--- src/rtl/xbus_vec_gather.sv ---
// Lockstep gather of P lane FIFOs into one P*S-byte vector stream with a
// 2-entry skid buffer that hides the FIFO read latency under backpressure.
module xbus_vec_gather #(
  parameter int P     = 4,
  parameter int S     = 4,
  parameter int CNT_W = 16
) (
  input  logic               clk,
  input  logic               rst,
  input  logic               start,
  input  logic [CNT_W-1:0]   n_vecs,
  output logic               busy,
  output logic               done,
  output logic [P-1:0]       fifo_rd_en,
  input  logic [P*S*8-1:0]   fifo_dout,
  input  logic [P-1:0]       fifo_empty,
  output logic               m_valid,
  input  logic               m_ready,
  output logic [P*S*8-1:0]   m_data,
  output logic               m_last
);

  localparam int VW = P * S * 8;

  typedef enum logic [1:0] {IDLE, RUN, FIN} state_t;

  state_t           state_q, state_d;
  logic [CNT_W-1:0] n_q, issued_q, delivered_q;
  logic             inflight_q;
  logic [1:0]       occ_q;
  logic [VW-1:0]    buf0_q, buf1_q;

  logic             hs, issue, last_beat;
  logic [2:0]       credit_used;

  assign m_valid   = (occ_q != 2'd0);
  assign m_data    = buf0_q;
  assign hs        = m_valid & m_ready;
  assign last_beat = (delivered_q == n_q - CNT_W'(1));
  assign m_last    = m_valid & last_beat;

  // Entries held or already on their way, less the one leaving this cycle.
  assign credit_used = {1'b0, occ_q} + {2'b00, inflight_q} - {2'b00, hs};
  assign issue = (state_q == RUN) && (fifo_empty == '0) &&
                 (issued_q < n_q) && (credit_used < 3'd2);

  always_ff @(posedge clk or posedge rst) begin
    if (rst) state_q <= IDLE;
    else     state_q <= state_d;
  end

  always_comb begin
    state_d = state_q;
    case (state_q)
      IDLE:    if (start) state_d = (n_vecs == '0) ? FIN : RUN;
      RUN:     if (hs && last_beat) state_d = FIN;
      FIN:     state_d = IDLE;
      default: state_d = IDLE;
    endcase
  end

  always_comb begin
    busy       = 1'b0;
    done       = 1'b0;
    fifo_rd_en = '0;
    case (state_q)
      RUN: begin
        busy       = 1'b1;
        fifo_rd_en = {P{issue}};
      end
      FIN:     done = 1'b1;
      default: ;
    endcase
  end

  always_ff @(posedge clk or posedge rst) begin
    if (rst) begin
      n_q         <= '0;
      issued_q    <= '0;
      delivered_q <= '0;
      inflight_q  <= 1'b0;
    end else begin
      if (state_q == IDLE && start) begin
        n_q         <= n_vecs;
        issued_q    <= '0;
        delivered_q <= '0;
      end else begin
        if (issue) issued_q    <= issued_q + CNT_W'(1);
        if (hs)    delivered_q <= delivered_q + CNT_W'(1);
      end
      inflight_q <= issue;
    end
  end

  // Returning read data lands at the tail; a handshake retires the head.
  always_ff @(posedge clk or posedge rst) begin
    if (rst) begin
      occ_q  <= 2'd0;
      buf0_q <= '0;
      buf1_q <= '0;
    end else begin
      case ({inflight_q, hs})
        2'b10: begin
          if (occ_q == 2'd0) buf0_q <= fifo_dout;
          else               buf1_q <= fifo_dout;
          occ_q <= occ_q + 2'd1;
        end
        2'b01: begin
          buf0_q <= buf1_q;
          occ_q  <= occ_q - 2'd1;
        end
        2'b11: begin
          if (occ_q == 2'd1) begin
            buf0_q <= fifo_dout;
          end else begin
            buf0_q <= buf1_q;
            buf1_q <= fifo_dout;
          end
        end
        default: ;
      endcase
    end
  end

  a_no_overflow: assert property (@(posedge clk) disable iff (rst)
    inflight_q |-> (occ_q != 2'd2));

endmodule

--- config.mk ---
export PLATFORM = asap7
export DESIGN_NAME = xbus_vec_gather
export DESIGN_NICKNAME = d
export VERILOG_FILES = /design/src/rtl/xbus_vec_gather.sv
export SDC_FILE = /design/constraint.sdc
export NUM_CORES = 1
export LEC_CHECK = 0
export ABC_AREA = 0
export BUFFER_PORTS_ARGS = -buffer_cell BUFx2_ASAP7_75t_R
export CORE_ASPECT_RATIO = 2
export CORE_MARGIN = 2
export CORE_UTILIZATION = 35
export CORNER = TC
export CTS_BUF_LIST = BUFx8_ASAP7_75t_R
export CTS_CLUSTER_SIZE = 8
export DETAILED_ROUTE_END_ITERATION = 7
export GPL_ROUTABILITY_DRIVEN = 0
export GPL_TIMING_DRIVEN = 0
export MAX_ROUTING_LAYER = M5
export PLACE_DENSITY = 0.63
export SYNTH_ARGS = -nofsm -noshare
export SYNTH_HDL_FRONTEND = slang
export SYNTH_SLANG_ARGS = --single-unit
--- constraint.sdc ---
# times in ps, capacitances in fF
create_clock -name clk -period 1420 [get_ports clk]
set_input_delay 284 -clock clk [delete_from_list [all_inputs] [get_ports clk]]
set_output_delay 284 -clock clk [all_outputs]
set_load 5 [all_outputs]
Word-level counts from Yosys, hierarchy flattened
Index checks and enable logic that the tools add are counted.
{"block": "word_totals", "elab_cells": 67, "mem_bits_ro": 0, "out_inout_bits": 136, "regBits": 309, "memories": 0, "latchBits": 0, "input_bits": 152, "ramBits": 0}
{"block": "op_classes", "div_mod_pow": 0, "n_mul": 0, "n_lt_le_gt_ge": 2, "muxes": 18, "n_reduce_logical": 18, "n_eq_ne": 12, "bitwise": 2, "n_addsub": 7, "shift": 0}
{"cell": "$mux W128", "n": 4}
{"cell": "$pmux W128 S3", "n": 1}
{"cell": "$pmux W128 S2", "n": 1}
{"cell": "$mux W16", "n": 4}
{"cell": "$add A16 B1 Y16 const B", "n": 2}
{"cell": "$eq A16 B16 Y1", "n": 1}
{"cell": "$logic_not A16 Y1", "n": 1}
{"cell": "$lt A16 B16 Y1", "n": 1}
{"cell": "$sub A16 B1 Y16 const B", "n": 1}
{"cell": "$reduce_bool A2 Y1", "n": 5}
{"cell": "$ne A2 B2 Y1 const B", "n": 4}
{"cell": "$pmux W2 S2", "n": 2}
{"cell": "$eq A2 B1 Y1 const B", "n": 3}
{"cell": "$eq A2 B2 Y1 const B", "n": 3}
{"cell": "$mux W2", "n": 3}
{"cell": "$logic_and A1 B1 Y1", "n": 5}
{"cell": "$logic_not A2 Y1", "n": 2}
{"cell": "$logic_not A4 Y1", "n": 1}
{"cell": "$mux W4", "n": 1}
{"cell": "$reduce_and A2 Y1", "n": 2}
{"cell": "$add A2 B1 Y3", "n": 1}
{"cell": "$lt A3 B2 Y1 const B", "n": 1}
{"cell": "$reduce_and A3 Y1", "n": 1}
{"cell": "$reduce_bool A3 Y1", "n": 1}
{"cell": "6 further kinds", "n": 8}

Depth between registers and ports, before layout
Gate-level depths: netlist of the first run.
{"block": "depth", "depth_word": 7, "depth_mapped": 9, "ltp_nobuf": 8}

Worst setup path before layout of the first run
Ideal clock, no wire load.
{"block": "synth_timing", "path_kind": "input port to output port", "from": "input m_ready", "to": "output fifo_rd_en[0]", "cell_stages": 7, "path_buffers": 1, "required_ps": 1136.0, "slack_ps": 625.1, "t_arrival_ps": 510.9, "cell_sequence": "AOI21x1 -> OR5x1 -> OR4x1 -> AO211x2 -> OR3x1 -> INVx1 -> BUFx2"}
{"block": "synth_between", "elab_chain_cells": 5}
{"item": "start: declaration", "line": "18", "text": "input logic m_ready,"}
{"item": "$and A1 B1 Y1", "line": "38", "text": "assign hs = m_valid & m_ready;"}
{"item": "$sub A3 B1 Y3", "line": "43", "text": "assign credit_used = {1'b0, occ_q} + {2'b00, inflight_q} - {2'b00, hs};"}
{"item": "$lt A3 B2 Y1", "line": "45", "text": "(issued_q < n_q) && (credit_used < 3'd2);"}
{"item": "$logic_and A1 B1 Y1", "line": "45"}
{"item": "via issue", "line": "33", "text": "logic hs, issue, last_beat;"}
{"item": "$mux W4", "line": "66", "text": "case (state_q)"}
{"item": "end: declaration", "line": "14", "text": "output logic [P-1:0] fifo_rd_en,"}
The timed path passes the listed nets, and every way through them passes these cells.

Final worst setup path of the first run
{"block": "layout_timing", "from": "input m_ready", "to": "output fifo_rd_en[2]"}
Same word-level chain as after synthesis.

==> results_dict.tcl, run 1 <==
set metrics [dict create \
    die_w_um 21.8 \
    grt_usage_pct 10.5 \
    num_vias 16267 \
    wirelength_mm 5.97 \
    drive_above_1_share_pct 37.4 \
    required_ps 1136 \
    routed_via_density 6.78 \
    row_count 131 \
    power_frac_seq_pct 35.8 \
    synth-seq-cells 309 \
    cts_tree "built" \
    maxSlewHeadroom_pct 57.5 \
    first_pass_iters 5 \
    drc 0 \
    place_area_sq_um 267 \
    multi_input_area_sq_um 90.9 \
    power_density_nw_per_um2 3550 \
    die_area_sq_um 867 \
    synthCells 1487 \
    slew_viol_final 0 \
    clkPwrFrac_pct 20.3 \
    ctsResizeCount 0 \
    fin_cells 2398 \
    clkSlewWorstSetupHoldPaths_ps 13 \
    intPower_uw 598 \
    seq_area_frac_synth_pct 52.5 \
    period_share_pct 62.6 \
    cp.arrival_ps 605 \
    cpPeakStageDelay_ps 57 \
    grt_pass1_wl_mm 8.88 \
    maxCapViolations 0 \
    clkLatencyLatePin_ps 86 \
    grt_pass1_vias 15343 \
    hp-class "reg -> reg" \
    period_minus_slack_ps 889 \
    final_area_sq_um 276 \
    cp-start-kind "input port" \
    cts_setup_buffers 0 \
    nFillCells 3109 \
    grt_start_max_net_pins 55 \
    cts_sinks 309 \
    max_freq_ghz 1.13 \
    wl_per_cell_um 2.49 \
    rsz0062_at_grt "false" \
    diodes 0 \
    cts_root_buffer "BUFx8" \
    finClkSkew_ps 5.63 \
    register_area_sq_um 117 \
    final-setup-viol-count 0 \
    layout_common_cells "BUFx2 (393), DFFASRHQNx1 (309), TIEHIx1 (309)" \
    cp_cell_sequence "BUFx2 > AOI21x1 > OR5x1 > OR4x1 > AO211x2 > OR3x1 > INVx1 > BUFx2 > BUFx2" \
    status "completed" \
    switching_power_uw 380 \
    synth_area_sq_um 223 \
    ys.flop_type "DFFASRHQNx1" \
    ir_worst_vdd_mv 0.835 \
    endpoint_kind "output port" \
    grt_overflow 0 \
    clk_path_buf_depth 3 \
    critical_path_class "in -> out" \
    hold_viol 0 \
    crit_slowest_cell "OR5x1" \
    worst_pin_slew_ps 136 \
    crit_family "simple AND/OR/NAND/NOR gates" \
    syn_avg_cell_area_sq_um 0.150 \
    portBuffers 287 \
    switching_share_pct 38.8 \
    mostFrequentLayoutCell "BUFx2" \
    ant_nets 0 \
    crit_fanout 7 \
    ys_types 38 \
    pin_count 288 \
    wl_m4_um 606 \
    p_leak_uw 0.189 \
    yosysWarnings 1 \
    routed-wl-m3_mm 2.94 \
    cts_buffers 44 \
    path_buf_inv 4 \
    synthArstFlopShare_pct 100 \
    cts_hold_buf 0 \
    dp_hpwl_mm 4.68 \
    syn2layout_area_growth_pct 23.6 \
    first_iter_violations 335 \
    placed_cells 2350 \
    initial_core_util_pct 35.5 \
    p_comb_share_pct 43.9 \
    fp.dieH_um 39.7 \
    layout.nets 2286 \
    wl_m2_mm 2.10 \
    cp_common_cell "BUFx2" \
    htreeDepth 2 \
    core_area_sq_um 628 \
]
==> metrics by stage <==
stage / hold WS [ps] / power, uW / setup slack [ps] / utilization, % / TNS [ps]
after CTS: 67.4 / 987 / 534 / 43.9 / 0
after global placement: 67.7 / 785 / -15.8 / 42.2 / -947
after detailed placement: 67.7 / 787 / 535 / 42.6 / 0
after floorplan: 63.9 / 674 / 280 / - / 0
after global routing: 70.2 / 1020 / 526 / 43.9 / 0
final: 67.0 / 978 / 531 / 43.9 / 0
==> kinds of logic after synthesis <==
family | Yosys count | share of synthesized area, %
other cells | 1 | 0.0196
compound gates | 461 | 21.8
buf+inv | 269 | 6.66
flops | 309 | 52.5
simple gates | 415 | 16.7
xor+xnor | 31 | 2.24
fa+ha+maj | 1 | 0.0589
==> cells in the mapped netlist (2+ instances only) <==
cell         instances  share of area [%]
OA211x2            130                6.8
XNOR2x2             15                1.1
OR2x2               22               0.86
AO22x1               2               0.12
AO211x2              2               0.21
INVx1              163                3.2
NOR2x1              11               0.43
AND3x1              27                1.1
DFFASRHQNx1        309                 53
AOI22x1              3               0.20
NAND2x1            281                 11
AND4x1              10               0.46
OAI21x1             15               0.78
OR3x1               24               0.94
AND2x2              10               0.39
XOR2x2              15                1.1
AO21x1             139                5.5
NOR3x1               2               0.14
OR5x1                9               0.47
OAI22x1              4               0.26
AO221x1              3               0.20
AOI21x1              6               0.31
OR4x1               13               0.60
BUFx2              106                3.5
AND5x1               4               0.21
OA21x2             150                6.9
==> state kept, by name, summed over array words and instances (netlist names) <==
register / count
state_q: 2
delivered_q: 16
buf1_q: 128
n_q: 16
inflight_q: 1
occ_q: 2
m_data: 128
issued_q: 16
==> power by group through the flow <==
| stage | Combinational, uW | Clock [uW] | Sequential, uW |
|---|---|---|---|
| 4_1_cts | 433 | 203 | 351 |
| 2_1_floorplan | 319 | 0 | 355 |
| 5_1_grt | 450 | 212 | 354 |
| 3_3_place_gp | 426 | 0 | 359 |
| 6_report | 429 | 198 | 350 |
| 3_5_place_dp | 432 | 0 | 355 |
==> path summary, 6_finish.rpt <==
kind	startpoint	end	slack, ps	cells after the start
worst max-delay path	m_ready	fifo_rd_en[2]	531	9
worst min-delay path	issued_q[13]$_DFFE_PP0P_	issued_q[13]$_DFFE_PP0P_	67	1
worst max register to register	issued_q[15]$_DFFE_PP0P_	issued_q[4]$_DFFE_PP0P_	1003	8
worst min register to register	issued_q[13]$_DFFE_PP0P_	issued_q[13]$_DFFE_PP0P_	67	1
max in group asynchronous	rst	buf1_q[41]$_DFFE_PP0P_	1051	4
min in group asynchronous	rst	state_q[1]$_DFFE_PP0P_	212	2
==> layout make-up <==
cell class,instances,share of cell area (%)
Buffer,106,2.80
Clock buffer,45,2.86
Clock inverter,3,0.106
Inverter,163,2.60
Multi-Input combinational cell,908,33.0
Sequential cell,309,42.5
Tap cell,262,2.77
Tie cell,309,4.90
Timing Repair Buffer,293,8.46
==> per-layer routing <==
metal	global-route usage (%)	vias to the layer above	part of all wire [%]
M1	-	5938	-
M3	16.9	993	49
M6	-	0	0
M2	16.9	9157	35
M5	3.13	0	5.4
M7	-	-	0
M4	2.55	179	10
No activity file was read; power rests on OpenSTA's default activity.
==> run 2, diff against run 1 <==
Clock period 1420 ps to 820 ps, I/O delays scaled along.
==> results_dict.tcl, run 2 (same netlist as run 1, synthesis figures left out) <==
set metrics [dict create \
    finClkSkew_ps 5.20 \
    nFillCells 3117 \
    wl_per_cell_um 2.48 \
    die_w_um 21.8 \
    initial_core_util_pct 35.5 \
    tns_ps 0 \
    register_area_sq_um 117 \
    grt_pass1_vias 15278 \
    multi_input_area_sq_um 90.9 \
    cts_sinks 309 \
    htreeDepth 2 \
    cts_hold_buf 0 \
    period_minus_slack_ps 638 \
    maxCapViolations 0 \
    final_area_sq_um 275 \
    switching_share_pct 38.8 \
    clkSlewWorstSetupHoldPaths_ps 13 \
    power_density_nw_per_um2 6160 \
    mostFrequentLayoutCell "BUFx2" \
    drive_above_1_share_pct 37.3 \
    core_area_sq_um 628 \
    dp_hpwl_mm 4.60 \
    cts_setup_buffers 0 \
    ctsResizeCount 0 \
    die_area_sq_um 867 \
    cts_root_buffer "BUFx8" \
    critical_path_class "in -> out" \
    rsz0062_at_grt "false" \
    slew_viol_final 0 \
    syn2layout_area_growth_pct 23.2 \
    num_vias 16188 \
    row_count 131 \
    final-setup-viol-count 0 \
    power_frac_seq_pct 35.9 \
    layout_common_cells "BUFx2 (393), DFFASRHQNx1 (309), TIEHIx1 (309)" \
    worst_pin_slew_ps 247 \
    routed_via_density 6.76 \
    period_share_pct 77.8 \
    pin_count 288 \
    first_pass_iters 4 \
    switching_power_uw 657 \
    clkPwrFrac_pct 20.2 \
    grt_usage_pct 10.5 \
    endpoint_kind "output port" \
    place_area_sq_um 266 \
    drc 0 \
    cts_tree "built" \
    ir_worst_vdd_mv 1.32 \
    p_comb_share_pct 43.8 \
    diodes 0 \
    required_ps 656 \
    hold_viol 0 \
    wirelength_mm 5.95 \
    portBuffers 287 \
    ant_nets 0 \
    grt_overflow 0 \
    layout.nets 2283 \
    grt_pass1_wl_mm 8.82 \
    p_leak_uw 0.187 \
    status "completed" \
    intPower_uw 1030 \
    cp-start-kind "input port" \
    cts_buffers 44 \
    fp.dieH_um 39.7 \
    cp.arrival_ps 474 \
    max_freq_ghz 1.57 \
    grt_start_max_net_pins 101 \
    maxSlewHeadroom_pct 22.9 \
    first_iter_violations 341 \
    hp-class "reg -> reg" \
    clkLatencyLatePin_ps 86 \
    crit_fanout 7 \
    clk_path_buf_depth 3 \
]
## run 2: stage by stage
stage	instances	utilization, %	setup WS, ps	total power [uW]	hold slack, ps
finish	2396	43.7	182	1690	68.4
global route	2396	43.7	164	1760	71.1
CTS	2396	43.7	180	1710	67.9
detailed placement	2347	42.4	184	1360	68.1
global placement	2344	42.2	45.7	1360	67.9
floorplan	1795	-	236	1160	63.9
## run 2: critical path: stages
cell and delay, ps:
BUFx2 24, AOI21x1 18, OR5x1 51, OR4x1 43
AO211x2 36, OR3x1 41, INVx1 34, BUFx2 29
BUFx2 27
## run 2: per-layer routing
layer / GRT usage, % / routed length, um
M7: - / 0
M6: - / 0
M5: 2.86 / 294
M4: 3.02 / 627
M3: 16.8 / 2930
M2: 16.5 / 2110
## run 2: final timing paths
check,cells past startpoint,to,slack [ps],start
worst max-delay path,9,fifo_rd_en[1],182,m_ready
worst min-delay path,1,issued_q[13]$_DFFE_PP0P_,68,issued_q[13]$_DFFE_PP0P_
worst max register to register,7,issued_q[15]$_DFFE_PP0P_,408,issued_q[3]$_DFFE_PP0P_
worst min register to register,1,issued_q[13]$_DFFE_PP0P_,68,issued_q[13]$_DFFE_PP0P_
max in group asynchronous,5,m_data[46]$_DFFE_PP0P_,449,rst
min in group asynchronous,2,m_data[114]$_DFFE_PP0P_,90,rst
## run 2: area by class of cell
cell class / instances / share of cell area (%)
tie: 309 / 4.92
buffer: 106 / 2.81
sequential: 309 / 42.7
clock buffer: 45 / 2.87
timing repair buffer: 290 / 8.10
inverter: 163 / 2.63
tap: 262 / 2.78
multi-input combinational: 908 / 33.1
clock inverter: 4 / 0.117
## run 2: power groups by stage
stage | clock [uW] | sequential (uW) | combinational, uW
finish | 342 | 607 | 741
global route | 366 | 613 | 778
CTS | 349 | 608 | 750
detailed placement | 0 | 616 | 746
global placement | 0 | 618 | 739
floorplan | 0 | 611 | 552
==> run 3, diff against run 2 <==
Clock period 820 ps to 600 ps, I/O delays scaled along.
==> results_dict.tcl, run 3 (same netlist as run 1, synthesis figures left out) <==
set metrics [dict create \
    cp.arrival_ps 454 \
    rsz0062_at_grt "false" \
    status "completed" \
    syn2layout_area_growth_pct 23.2 \
    grt_pass1_vias 15278 \
    routed_via_density 6.76 \
    dp_hpwl_mm 4.60 \
    multi_input_area_sq_um 90.9 \
    maxCapViolations 0 \
    ant_nets 0 \
    power_density_nw_per_um2 8410 \
    max_freq_ghz 1.74 \
    rrSetupSlack_ps 187 \
    final_area_sq_um 275 \
    mostFrequentLayoutCell "BUFx2" \
    cts_buffers 44 \
    row_count 131 \
    grt_usage_pct 10.5 \
    pin_count 288 \
    place_area_sq_um 266 \
    num_vias 16201 \
    ir_worst_vdd_mv 1.80 \
    register_area_sq_um 117 \
    crit_fanout 7 \
    p_leak_uw 0.188 \
    wl_per_cell_um 2.48 \
    portBuffers 287 \
    period_share_pct 95.7 \
    cts_root_buffer "BUFx8" \
    r2r_end "issued_q[15]$_DFFE_PP0P_" \
    tns_ps 0 \
    layout_common_cells "BUFx2 (393), DFFASRHQNx1 (309), TIEHIx1 (309)" \
    drc 0 \
    core_area_sq_um 628 \
    cts_tree "built" \
    endpoint_kind "output port" \
    first_iter_violations 332 \
    hp-class "in -> async" \
    grt_pass1_wl_mm 8.82 \
    r2r_cells 7 \
    final-setup-viol-count 0 \
    first_pass_iters 4 \
    cp-start-kind "flop" \
    hold_viol 0 \
    diodes 0 \
    pre_cts_slack_ps 52.1 \
    layout.nets 2285 \
    period_minus_slack_ps 574 \
    clkSlewWorstSetupHoldPaths_ps 13 \
    clk_path_buf_depth 3 \
    htreeDepth 2 \
    clkLatencyLatePin_ps 85 \
    finClkSkew_ps 5.13 \
    nFillCells 3120 \
    grt_overflow 0 \
    maxSlewHeadroom_pct 20.1 \
    fp.dieH_um 39.7 \
    slew_viol_final 0 \
    fin_ws_ps 26.1 \
    worst_pin_slew_ps 256 \
    initial_core_util_pct 35.5 \
    required_ps 480 \
    grt_start_max_net_pins 101 \
    wirelength_mm 5.96 \
    die_w_um 21.8 \
    timing.rr.start "issued_q[3]$_DFFE_PP0P_" \
    die_area_sq_um 867 \
    critical_path_class "reg -> out" \
    cts_sinks 309 \
    drive_above_1_share_pct 37.3 \
]
-- run 3: cell types whose count changed in the layout (fill, tap and decap cells not counted) --
cell   change
BUFx3      +2
-- run 3: report_power, final --
| part | total (uW) | internal (uW) | switching [uW] | leakage (uW) |
|---|---|---|---|---|
| logic | 1010 | 400 | 613 | 0.122 |
| registers | 830 | 757 | 72.3 | 0.0547 |
| clock network | 468 | 256 | 212 | 0.0111 |
| total | 2310 | 1410 | 897 | 0.188 |
-- run 3: area by class of cell --
class,instances,area share (%)
flip-flops and latches,309,42.6
clock inverters,4,0.117
repair buffers,292,8.16
plain buffers,106,2.81
clock buffers,45,2.87
inverters,163,2.63
well taps,262,2.78
multi-input cells,908,33.1
tie cells,309,4.92
-- run 3: how the worst max path moves through the flow --
stage	from	endpoint	slack, ps
after global routing	n_q[12]$_DFFE_PP0P_	fifo_rd_en[2]	3
after detailed placement	m_ready	fifo_rd_en[2]	52
after CTS	issued_q[15]$_DFFE_PP0P_	fifo_rd_en[2]	4
final	occ_q[0]$_DFFE_PP0P_	fifo_rd_en[1]	26
after global placement	rst	m_data[82]$_DFFE_PP0P_	-130
after floorplan	rst	buf1_q[0]$_DFFE_PP0P_	60
-- run 3: timing repair --
item | in CTS | in global routing
setup buffers | 0 | 2
endpoints found under the setup margin | 0 | 4
hold buffers | 0 | 0
resized for setup | 0 | 0
-- run 3: critical path: stages (launching register included) --
cell,delay [ps]
DFFASRHQNx1,78
AOI21x1,25
OR5x1,51
OR4x1,43
AO211x2,36
OR3x1,41
INVx1,34
BUFx2,28
BUFx2,27
-- run 3: through the flow --
stage          util [%]  hold WS [ps]  cells  total power [uW]
5_1_grt            43.7          39.2   2398              2400
3_5_place_dp       42.4          68.1   2347              1860
6_report           43.7          46.1   2398              2310
2_1_floorplan         -          63.9   1795              1590
4_1_cts            43.7          44.3   2396              2330
3_3_place_gp       42.2          67.9   2344              1850
-- run 3: routing by layer --
metal	global-route usage [%]	part of all wire (%)	wire length, um
M2	16.5	35	2100
M3	16.8	49	2930
M4	3.02	11	635
M5	2.86	4.9	291
M6	-	0	0
M7	-	0	0
